<file path="config.mk">
export PLATFORM = ihp-sg13g2
export DESIGN_NAME = ex_alu_mdu
export DESIGN_NICKNAME = d
export VERILOG_FILES = /design/src/rtl/ex_alu_mdu.sv
export SDC_FILE = /design/constraint.sdc
export NUM_CORES = 1
export LEC_CHECK = 0
export ABC_AREA = 1
export BUFFER_PORTS_ARGS = -buffer_cell sg13g2_buf_2
export CORE_MARGIN = 20
export CORE_UTILIZATION = 51
export DETAILED_ROUTE_END_ITERATION = 8
export PLACE_DENSITY_LB_ADDON = 0.25
export REMOVE_ABC_BUFFERS = 1
export SETUP_SLACK_MARGIN = 0.3
export SLEW_MARGIN = 15
export SYNTH_ARGS = -nofsm -noshare
export SYNTH_HDL_FRONTEND = slang
export SYNTH_SLANG_ARGS = --single-unit
</file>
<file path="constraint.sdc">
create_clock -name vclk -period 3.55
set_clock_uncertainty 0.05 [all_clocks]
set_input_delay 0 -clock vclk [all_inputs]
set_output_delay 0 -clock vclk [all_outputs]
set_load 0.02 [all_outputs]
</file>
<file path="src/rtl/ex_alu_mdu.sv">
// Execute-stage datapath: forwarding muxes, single-cycle ALU and an optional
// iterative multiply/divide unit enabled by defining EX_ALU_MDU_EN.
module ex_alu_mdu #(
    parameter int XLEN  = 32,
    parameter int CNT_W = $clog2(XLEN) + 1
) (
    input  logic            clk,
    input  logic            rst_n,
    input  logic            ex_valid,
    input  logic            ex_flush,
    input  logic [1:0]      ex_fwd1,
    input  logic [1:0]      ex_fwd2,
    input  logic [XLEN-1:0] ex_rdata1,
    input  logic [XLEN-1:0] ex_rdata_mux,
    input  logic [XLEN-1:0] wb_wdata,
    input  logic [XLEN-1:0] mem_alu_result,
    input  logic [3:0]      ex_aluctl,
    output logic [XLEN-1:0] ex_alu_result,
    output logic            ex_zero,
    output logic            ex_stall,
    output logic            ex_mdu_done
);

    localparam logic [3:0] OP_AND  = 4'b0000;
    localparam logic [3:0] OP_OR   = 4'b0001;
    localparam logic [3:0] OP_ADD  = 4'b0010;
    localparam logic [3:0] OP_SUB  = 4'b0110;
    localparam logic [3:0] OP_SLT  = 4'b0111;
    localparam logic [3:0] OP_NOR  = 4'b1100;
    localparam logic [3:0] OP_SLTU = 4'b1101;

    function automatic logic [XLEN-1:0] fwd_pick(input logic [1:0] sel,
                                                 input logic [XLEN-1:0] reg_val,
                                                 input logic [XLEN-1:0] wb_val,
                                                 input logic [XLEN-1:0] mem_val);
        case (sel)
            2'd0:    fwd_pick = reg_val;
            2'd1:    fwd_pick = wb_val;
            2'd2:    fwd_pick = mem_val;
            default: fwd_pick = '0;
        endcase
    endfunction

    logic [XLEN-1:0] op_a;
    logic [XLEN-1:0] op_b;
    logic [XLEN-1:0] alu_out;
    logic [XLEN-1:0] mdu_result;
    logic            is_mdu_op;
    logic            mdu_idle;

    assign op_a = fwd_pick(ex_fwd1, ex_rdata1, wb_wdata, mem_alu_result);
    assign op_b = fwd_pick(ex_fwd2, ex_rdata_mux, wb_wdata, mem_alu_result);

    always_comb begin
        alu_out = '0;
        case (ex_aluctl)
            OP_AND:  alu_out = op_a & op_b;
            OP_OR:   alu_out = op_a | op_b;
            OP_ADD:  alu_out = op_a + op_b;
            OP_SUB:  alu_out = op_a - op_b;
            OP_NOR:  alu_out = ~(op_a | op_b);
            OP_SLT:  alu_out = {{(XLEN-1){1'b0}}, ($signed(op_a) < $signed(op_b))};
            OP_SLTU: alu_out = {{(XLEN-1){1'b0}}, (op_a < op_b)};
            default: alu_out = '0;
        endcase
    end

`ifdef EX_ALU_MDU_EN
    typedef enum logic [1:0] {
        IDLE = 2'd0,
        BUSY = 2'd1,
        DONE = 2'd2
    } state_t;

    localparam logic [CNT_W-1:0] CNT_LAST = CNT_W'(XLEN - 1);

    state_t          state;
    state_t          state_nxt;
    logic [CNT_W-1:0] cnt;
    logic [XLEN-1:0] acc_hi;
    logic [XLEN-1:0] acc_lo;
    logic [XLEN-1:0] opnd;
    logic [1:0]      mdu_op;
    logic            issue;

    // Multiply: {acc_hi, acc_lo} holds partial product over multiplier; shift right each step.
    logic [XLEN:0]   mul_sum;
    logic [XLEN-1:0] mul_hi;
    logic [XLEN-1:0] mul_lo;
    assign mul_sum = {1'b0, acc_hi} + (acc_lo[0] ? {1'b0, opnd} : {(XLEN+1){1'b0}});
    assign mul_hi  = mul_sum[XLEN:1];
    assign mul_lo  = {mul_sum[0], acc_lo[XLEN-1:1]};

    // Divide: acc_hi is the partial remainder, acc_lo shifts dividend out and quotient in.
    logic [XLEN:0]   div_shift;
    logic            div_ok;
    logic [XLEN-1:0] div_hi;
    logic [XLEN-1:0] div_lo;
    assign div_shift = {acc_hi, acc_lo[XLEN-1]};
    assign div_ok    = (div_shift >= {1'b0, opnd});
    assign div_hi    = div_ok ? (div_shift[XLEN-1:0] - opnd) : div_shift[XLEN-1:0];
    assign div_lo    = {acc_lo[XLEN-2:0], div_ok};

    assign is_mdu_op  = (ex_aluctl[3:2] == 2'b10);
    assign issue      = (state == IDLE) && ex_valid && is_mdu_op && !ex_flush;
    assign mdu_idle   = (state == IDLE);
    assign mdu_result = mdu_op[0] ? acc_hi : acc_lo;

    always_ff @(posedge clk or negedge rst_n) begin
        if (!rst_n) begin
            state <= IDLE;
        end else begin
            state <= state_nxt;
        end
    end

    always_comb begin
        state_nxt   = state;
        ex_stall    = 1'b0;
        ex_mdu_done = 1'b0;
        case (state)
            IDLE: begin
                if (issue) begin
                    state_nxt = BUSY;
                    ex_stall  = 1'b1;
                end
            end
            BUSY: begin
                if (ex_flush) begin
                    state_nxt = IDLE;
                end else begin
                    ex_stall = 1'b1;
                    if (cnt == CNT_LAST) begin
                        state_nxt = DONE;
                    end
                end
            end
            DONE: begin
                state_nxt   = IDLE;
                ex_mdu_done = !ex_flush;
            end
            default: state_nxt = IDLE;
        endcase
    end

    always_ff @(posedge clk or negedge rst_n) begin
        if (!rst_n) begin
            cnt    <= '0;
            acc_hi <= '0;
            acc_lo <= '0;
            opnd   <= '0;
            mdu_op <= '0;
        end else if (issue) begin
            cnt    <= '0;
            mdu_op <= ex_aluctl[1:0];
            acc_hi <= '0;
            acc_lo <= ex_aluctl[1] ? op_a : op_b;
            opnd   <= ex_aluctl[1] ? op_b : op_a;
        end else if (state == BUSY) begin
            cnt    <= cnt + 1'b1;
            acc_hi <= mdu_op[1] ? div_hi : mul_hi;
            acc_lo <= mdu_op[1] ? div_lo : mul_lo;
        end
    end
`else
    logic             unused_ports;
    logic [CNT_W-1:0] unused_cnt;
    assign unused_ports = ^{clk, rst_n, ex_flush};
    assign unused_cnt   = '0;
    assign is_mdu_op    = 1'b0;
    assign mdu_idle     = 1'b1;
    assign mdu_result   = '0;
    assign ex_stall     = 1'b0;
    assign ex_mdu_done  = 1'b0;
`endif

    // Result is only meaningful for a live single-cycle op in IDLE or a presented MDU result.
    always_comb begin
        ex_alu_result = '0;
        ex_zero       = 1'b0;
        if (ex_mdu_done) begin
            ex_alu_result = mdu_result;
            ex_zero       = (mdu_result == '0);
        end else if (mdu_idle && ex_valid && !is_mdu_op) begin
            ex_alu_result = alu_out;
            ex_zero       = (alu_out == '0);
        end
    end

endmodule

</file>
==> results of run 1 <==
## cells in the final DEF (no fill, tap or decap)
master and n:
a21o_1 4, a21oi_1 41, a21oi_2 16, a221oi_1 29, a22oi_1 19, and2_1 23
and2_2 1, and3_1 12, and3_2 1, buf_1 237, buf_16 2, buf_2 177
buf_4 5, buf_8 10, inv_1 148, inv_2 11, inv_4 2, inv_8 2
nand2_1 163, nand2_2 96, nand2b_1 16, nand2b_2 2, nand3_1 81, nand3b_1 9
nand4_1 7, nor2_1 178, nor2_2 29, nor2b_1 12, nor2b_2 4, nor3_1 3
nor3_2 2, nor4_1 3, nor4_2 1, o21ai_1 63, or4_1 1, tielo 2
xnor2_1 9, xor2_1 1
## timing repair
action,4_1_cts,5_1_grt
endpoints found under the hold margin,0,0
hold buffers,0,0
pin swaps,23,42
setup buffers,95,27
setup endpoints to repair,7,13
gates resized for setup,41,29
## through the flow
step	TNS [ps]	power [mW]	worst slack (ps)	std cells
finish	-181.4	0.7283	-129.5	1422
global route	-2134	0.8021	-450.8	1422
global placement	0	0.5983	68.55	1300
detailed placement	-8.669	0.6131	-8.669	1300
floorplan	0	0.4009	298.0	991
CTS	0	0.6740	87.55	1395
## worst max-delay path: cells and delay by family
family	cells	cell delay (ps)
buf+inv	9	690
simple gates	31	2950
## layer usage
layer,up-vias,global-route usage
Metal5,-,0
Metal4,12,0.01274
Metal2,3473,0.3469
Metal1,4077,-
Metal3,479,0.2017
## cell families (layout without fill, tap and decap cells)
kind of cell,Yosys count,after routing
AND/OR/NAND/NOR,644,644
other,1,2
XOR/XNOR,10,10
AO/OA/AOI/OAI,172,172
buffers and inverters,201,594
## layout make-up
cell class | instances | area [um^2] | share of cell area
tie cells | 2 | 14.52 | 0.001181
inverters | 163 | 943.5 | 0.07676
repair buffers | 431 | 3725 | 0.3031
multi-input cells | 826 | 7608 | 0.6190
## worst max path at each step
stage,start,end
global placement,ex_fwd2[0],ex_zero
finish,ex_fwd2[1],ex_zero
detailed placement,ex_fwd2[0],ex_zero
global route,ex_fwd1[1],ex_zero
floorplan,ex_fwd2[0],ex_alu_result[30]
CTS,ex_fwd1[1],ex_zero
## power groups by stage
stage	Clock, mW	Sequential, mW	Combinational, mW
global route	0	0	0.802
CTS	0	0	0.674
detailed placement	0	0	0.613
global placement	0	0	0.598
floorplan	0	0	0.401
==> flow_metrics.tcl, run 1 <==
set metrics [dict create \
    status "complete, but fails checks" \
    violations "setup timing" \
    grt_use_total 0.1357 \
    grt_pass1_vias 7481 \
    synth_compound_area_frac 0.2080 \
    hold_ws_ps 255.1 \
    irDropWorstVdd_uv 1339 \
    overflow 0 \
    wl_per_cell_um 21.46 \
    hold_start "ex_valid" \
    io_buffer_count 170 \
    clock.fmax_mhz 271.8 \
    crit_required_ps 3500 \
    fin_util 0.7298 \
    slew_headroom 0.8051 \
    synth_area_leaders "nor2_1, nand2_1, nand2_2, inv_1, nand3_1" \
    cp_slowest_cell "or4_1" \
    rows 34 \
    p_per_area_nw_per_um2 59.25 \
    coreArea_um2 16840 \
    rsz0062_at_grt "true" \
    final_nets 1564 \
    synth_commonest_cells "nor2_1, nand2_1, inv_1, nand3_1, nand2_2" \
    tap_cells 0 \
    cpPeakStageDelay_ps 260 \
    placed_cell_area_um2 11000 \
    drv_fanout 0 \
    fp.dieArea_um2 29320 \
    setup-violations-final 2 \
    start_util 0.5214 \
    hpwl_um 24350 \
    cp-end-kind "output port" \
    power.internal_mw 0.3060 \
    yosys_warnings 0 \
    drt_wl_total_um 30510 \
    grt_max_degree 9 \
    synth_top_cell_area_share 0.1570 \
    synth_comb_area_leader "simple AND/OR/NAND/NOR gates" \
    drt_iter0_drc 589 \
    area_growth_pct 39.96 \
    maxCapViolCount 0 \
    die_h_um 171.2 \
    route.detailed.drc 0 \
    antenna_found_initial 0 \
    seq_cells 0 \
    hold_end "ex_alu_result[11]" \
    fin_crit_sh 1.036 \
    power_frac_seq 0 \
    fill_cells 984 \
    switching_share 0.5794 \
    num_io_pins 175 \
    seq-power_mw 0 \
    slew_violations 0 \
    synth_cells 1028 \
    muxShareOfSynthArea 0 \
    die_w_um 171.2 \
    synthXorXnorAreaFrac 0.01653 \
    wl_metal3_um 12610 \
    yosys.area_share.simple 0.6242 \
    worstMarginPinSlew_ps 488.6 \
    nClkBuffers 0 \
    hold_depth 3 \
    synthDistinctLibCells 35 \
    path_common_cell "nand3_1" \
    hp-class "input port to output port" \
    synth_most_common_cell "nor2_1" \
    seq_area_frac_synth 0 \
    drt-metal2-wl_um 14690 \
    finalHoldViolations 0 \
    syn_area_um2 8782 \
    seqCellArea_um2 0 \
    grt_pass1_wl_um 47010 \
    setup_slack_ps -129.5 \
    diodes 0 \
    worstPathArrival_ps 3630 \
    cp-start-kind "input port" \
    p_comb_mw 0.728 \
    synth_area_leader_cell "nor2_1" \
    drtAntennaViolNets 0 \
    vias 8041 \
    leakage_nw 341.9 \
    crit_type "input port to output port" \
    p_comb_frac 1.000 \
    crit_fanout 6 \
    dr_wl_metal4_um 3164 \
    via_per_inst 5.655 \
    drive_gt1_frac 0.2539 \
    final_area_um2 12290 \
    syn-mean-instance-area_um2 8.543 \
    maxPowerGroup "combinational cells" \
    gp_congestion 0.5898 \
    dr.pass1.iters 4 \
    finalCriticalPeriod_ps 3679 \
    p_switching_mw 0.4220 \
    highest_layer "Metal5" \
]
(Power assumes the default switching activity.)
==> run 2: changes to the inputs <==
Settings changed: ABC_AREA 1 to unset.
==> flow_metrics.tcl, run 2 <==
set metrics [dict create \
    route.detailed.drc 0 \
    hold_start "ex_valid" \
    setup-violations-final 0 \
    layout_common_cells "buf_2, buf_1, nor2_1" \
    overflow 0 \
    io_buffer_count 170 \
    start_util 0.5222 \
    worstPathArrival_ps 3200 \
    irDropWorstVdd_uv 2411 \
    rsz0062_at_grt "true" \
    crit_fanout 5 \
    setup.worst_path.start "ex_fwd2[0]" \
    rows 38 \
    grt_max_degree 9 \
    synth_area_leaders "mux2_1, a22oi_1, nor2_1, a21oi_1, nand2_1" \
    p_switching_mw 0.5206 \
    hp-class "input port to output port" \
    fin_cells 1333 \
    synth_area_leader_cell "mux2_1" \
    tap_cells 0 \
    p_comb_frac 1.000 \
    crit_required_ps 3500 \
    die_w_um 186.5 \
    dr.pass1.iters 5 \
    vias 8887 \
    synth_top_cell_area_share 0.1426 \
    path_cells "buf_16 > nor2b_2 > buf_2 > a22oi_1 > buf_1 > nor2_1 > or3_1 > a221oi_1 > buf_2 > a221oi_1 > buf_2 > nor4_2 > buf_2 > nor2b_1 > xnor2_1 > a221oi_1 > nand2_1 > nor4_2 > nand4_1 > nor4_2 > and4_1 > nand4_1 > nor4_2 > buf_2" \
    die_h_um 186.5 \
    synth_most_common_cell "nor2_1" \
    power_frac_seq 0 \
    drive_gt1_frac 0.1845 \
    switching_share 0.5556 \
    cp-end-kind "output port" \
    yosys_warnings 0 \
    syn_area_um2 10940 \
    gp_congestion 0.5708 \
    seqCellArea_um2 0 \
    via_per_inst 6.667 \
    cp-start-kind "input port" \
    final_nets 1475 \
    slew_violations 0 \
    grt_use_total 0.1281 \
    coreArea_um2 20960 \
    cpPeakStageDelay_ps 260 \
    clock.fmax_mhz 307.4 \
    maxCapViolCount 0 \
    seq_area_frac_synth 0 \
    antenna_found_initial 0 \
    crit_type "input port to output port" \
    seq_cells 0 \
    syn-mean-instance-area_um2 10.23 \
    worstMarginPinSlew_ps 452.3 \
    p_per_area_nw_per_um2 70.35 \
    synthDistinctLibCells 33 \
    synth_cells 1070 \
    ctsHoldBuffers 0 \
    fill_cells 1289 \
    drtAntennaViolNets 0 \
    placedCellCount 1245 \
    status "finished clean" \
    slew_headroom 0.8196 \
    fp.dieArea_um2 34780 \
    drt_iter0_drc 649 \
    drt_wl_total_um 35480 \
    leakage_nw 535.3 \
    hpwl_um 28730 \
    nClkBuffers 0 \
    fin_crit_sh 0.9163 \
    wl_per_cell_um 26.62 \
    synth_commonest_cells "nor2_1, nand2_1, a21oi_1, mux2_1, o21ai_1" \
    grt_pass1_wl_um 52780 \
    finalHoldViolations 0 \
    area_growth_pct 21.70 \
    maxPowerGroup "combinational cells" \
    power.internal_mw 0.4159 \
    final_common_cell "buf_2" \
    path_common_cell "buf_2" \
    seq-power_mw 0 \
    cp_slowest_cell "nand4_1" \
    fin_tns_setup_ps 0 \
    finalCriticalPeriod_ps 3253 \
    diodes 0 \
    grt_pass1_vias 8137 \
    num_io_pins 175 \
    drv_fanout 0 \
    p_comb_mw 0.937 \
]
==> run 2: cell types whose count changed in the layout (fill, tap and decap cells not counted), sizes merged, moves of 36 or more <==
cell   delta
a22oi    +64
nor2     -91
nand2   -152
buf      -47
mux2     +86
inv     -135
nand3    -51
a21oi    +36
==> run 2: timing repair <==
item / in CTS / in global routing
resized for setup: 22 / 40
setup buffers: 41 / 47
gates cloned: 0 / 0
pin swaps: 32 / 60
endpoints found under the setup margin: 5 / 5
==> run 2: power groups by stage <==
stage          clock network [mW]  logic (mW)  registers (mW)
5_1_grt                         0        1.02               0
3_3_place_gp                    0       0.816               0
2_1_floorplan                   0       0.557               0
4_1_cts                         0       0.865               0
3_5_place_dp                    0       0.828               0
==> run 2: logic make-up (layout without fill, tap and decap cells) <==
family | count (synthesis) | count (layout) | share of synthesized area
buf+inv | 150 | 412 | 0.1230
mux | 86 | 86 | 0.1426
simple gates | 475 | 475 | 0.3778
compound gates | 322 | 322 | 0.3082
other cells | 1 | 2 | 0.0006633
xor+xnor | 36 | 36 | 0.04776
==> run 2: worst paths after layout <==
check / end / slack, ps / depth (start not counted)
setup / recovery: ex_zero / 300 / 24
hold / removal: ex_alu_result[2] / 260 / 3
==> run 2: metal layers <==
layer   global-route usage  wire, um  vias up
Metal5                   0        88        -
Metal4            0.002222      2934       10
Metal2              0.3140     16480     4052
Metal3              0.2079     15980      500
Metal1                   -         -     4325
==> run 2: worst max-delay path: cells and delay by family <==
family | cells | cell delay (ps)
XOR/XNOR | 1 | 90
AO/OA/AOI/OAI | 4 | 600
buffers and inverters | 7 | 790
AND/OR/NAND/NOR | 12 | 1710
==> run 2: cell type report <==
type,instances,area [um^2],area share
Multi-Input combinational cell,919,9711,0.7291
Tie cell,2,14.52,0.001090
Inverter,28,159.7,0.01199
Timing Repair Buffer,384,3435,0.2579
==> run 2: per-stage QoR <==
step                power (mW)    util  setup slack (ps)  instance area, um^2  hold WS (ps)
CTS                     0.8650  0.6066             300.9                12710         268.1
detailed placement      0.8279  0.5854             60.82                12270         267.0
finish                  0.9370  0.6355             297.1                13320         261.9
global placement        0.8157  0.5854             130.2                12270         266.9
floorplan               0.5566       -             20.91                 9760         45.53
global route             1.016  0.6355             95.84                13320         279.0
==> run 3: changes to the inputs <==
Clock period 3.55 ns to 3.2 ns, I/O delays scaled along.
==> flow_metrics.tcl, run 3 (synthesized netlist as in run 2, its figures left out) <==
set metrics [dict create \
    die_h_um 186.5 \
    crit_fanout 4 \
    final_nets 1621 \
    worstPathArrival_ps 3060 \
    slew_headroom 0.8086 \
    power.internal_mw 0.5354 \
    drive_gt1_frac 0.1873 \
    fp.dieArea_um2 34780 \
    layout_common_cells "buf_1, buf_2, nor2_1" \
    fin_tns_setup_ps 0 \
    finalCriticalPeriod_ps 3113 \
    p_switching_mw 0.6155 \
    hpwl_um 30320 \
    drv_fanout 0 \
    slew_violations 0 \
    fill_cells 1196 \
    crit_end "ex_alu_result[31]" \
    seq_cells 0 \
    nClkBuffers 0 \
    hold_ws_ps 246.8 \
    total_power_mw 1.151 \
    p_comb_frac 1.000 \
    rows 38 \
    grt_pass1_vias 8765 \
    crit_required_ps 3150 \
    leakage_nw 472.9 \
    grt_pass1_wl_um 56020 \
    die_w_um 186.5 \
    maxPowerGroup "combinational cells" \
    antenna_found_initial 0 \
    setup.worst_path.start "ex_fwd2[0]" \
    tap_cells 0 \
    setup-violations-final 0 \
    via_per_inst 6.260 \
    route.detailed.drc 0 \
    gp_congestion 0.5703 \
    diodes 0 \
    area_growth_pct 33.44 \
    finalHoldViolations 0 \
    drt_iter0_drc 623 \
    cp-end-kind "output port" \
    drt_wl_total_um 37020 \
    wl_per_cell_um 25.03 \
    grt_max_degree 9 \
    final_common_cell "buf_1" \
    grt_use_total 0.1354 \
    num_io_pins 175 \
    switching_share 0.5346 \
    power_frac_seq 0 \
    seq-power_mw 0 \
    fin_crit_sh 0.9727 \
    p_comb_mw 1.15 \
    cp-start-kind "input port" \
    irDropWorstVdd_uv 2338 \
    crit_type "input port to output port" \
    status "finished clean" \
    rsz0062_at_grt "true" \
    p_per_area_nw_per_um2 78.84 \
    overflow 0 \
    fin_util 0.6968 \
    seqCellArea_um2 0 \
    vias 9259 \
    io_buffer_count 170 \
    start_util 0.5222 \
    coreArea_um2 20960 \
    drtAntennaViolNets 0 \
    worstMarginPinSlew_ps 480.0 \
    clock.fmax_mhz 321.3 \
    maxCapViolCount 0 \
    dr.pass1.iters 5 \
    hp-class "input port to output port" \
]
## run 3: cell types whose count changed in the layout (fill, tap and decap cells not counted), sizes merged
cell / change
buf: +146
## run 3: power by group through the flow
| stage | Combinational (mW) | Clock (mW) | Sequential (mW) |
|---|---|---|---|
| after CTS | 1.09 | 0 | 0 |
| after global routing | 1.24 | 0 | 0 |
| after detailed placement | 1.02 | 0 | 0 |
| after floorplan | 0.617 | 0 | 0 |
| after global placement | 1.00 | 0 | 0 |
## run 3: cell type report
class	instances	area (um^2)	share of cell area
inverter	28	154.2	0.01056
multi-input combinational	919	9805	0.6714
tie	2	14.52	0.0009939
timing repair buffer	530	4630	0.3171
## run 3: worst max-delay path, cell delays in order
cell and delay, ps:
buf_16 60, nor2b_2 80, buf_2 80, a22oi_1 150, buf_2 140, a21oi_2 70
a221oi_1 170, a221oi_1 90, buf_2 110, buf_2 80, or4_1 220, buf_8 90
nand3_1 40, nand4_1 170, o21ai_1 80, buf_2 120, a22oi_1 100, o21ai_1 140
nand3_1 140, a221oi_1 220, buf_1 120, nor3_1 40, nand3b_1 100, nand4_1 50
buf_2 100, buf_1 80, and2_1 120, buf_8 90
## run 3: worst min-delay path by stage
| stage | from | to | slack, ps | cells past startpoint |
|---|---|---|---|---|
| after detailed placement | ex_valid | ex_alu_result[22] | 240 | 3 |
| after floorplan | ex_valid | ex_alu_result[14] | 50 | 1 |
| after global routing | ex_valid | ex_alu_result[22] | 260 | 3 |
| after CTS | ex_valid | ex_alu_result[22] | 240 | 3 |
| final | ex_valid | ex_alu_result[22] | 250 | 3 |
| after global placement | ex_valid | ex_alu_result[31] | 240 | 3 |
## run 3: per-stage QoR
step	std cells	instance area [um^2]	worst slack (ps)
after floorplan	949	9760	-329.1
after global placement	1403	13510	-11.59
after detailed placement	1403	13510	-67.74
after CTS	1460	14270	190.2
after global routing	1479	14600	-126.6
final	1479	14600	87.41
## run 3: timing repair
| action | 4_1_cts | 5_1_grt |
|---|---|---|
| setup endpoints to repair | 8 | 10 |
| pin swaps | 56 | 33 |
| setup buffers | 57 | 19 |
| gates resized for setup | 49 | 33 |
| hold buffers | 0 | 0 |
## run 3: metal layers
| metal | GRT usage | part of all wire | vias up | wire, um |
|---|---|---|---|---|
| Metal4 | 0.009673 | 0.082 | 14 | 3026 |
| Metal5 | 0 | 0.0024 | - | 90 |
| Metal1 | - | - | 4623 | - |
| Metal3 | 0.2149 | 0.44 | 491 | 16350 |
| Metal2 | 0.3308 | 0.47 | 4131 | 17550 |
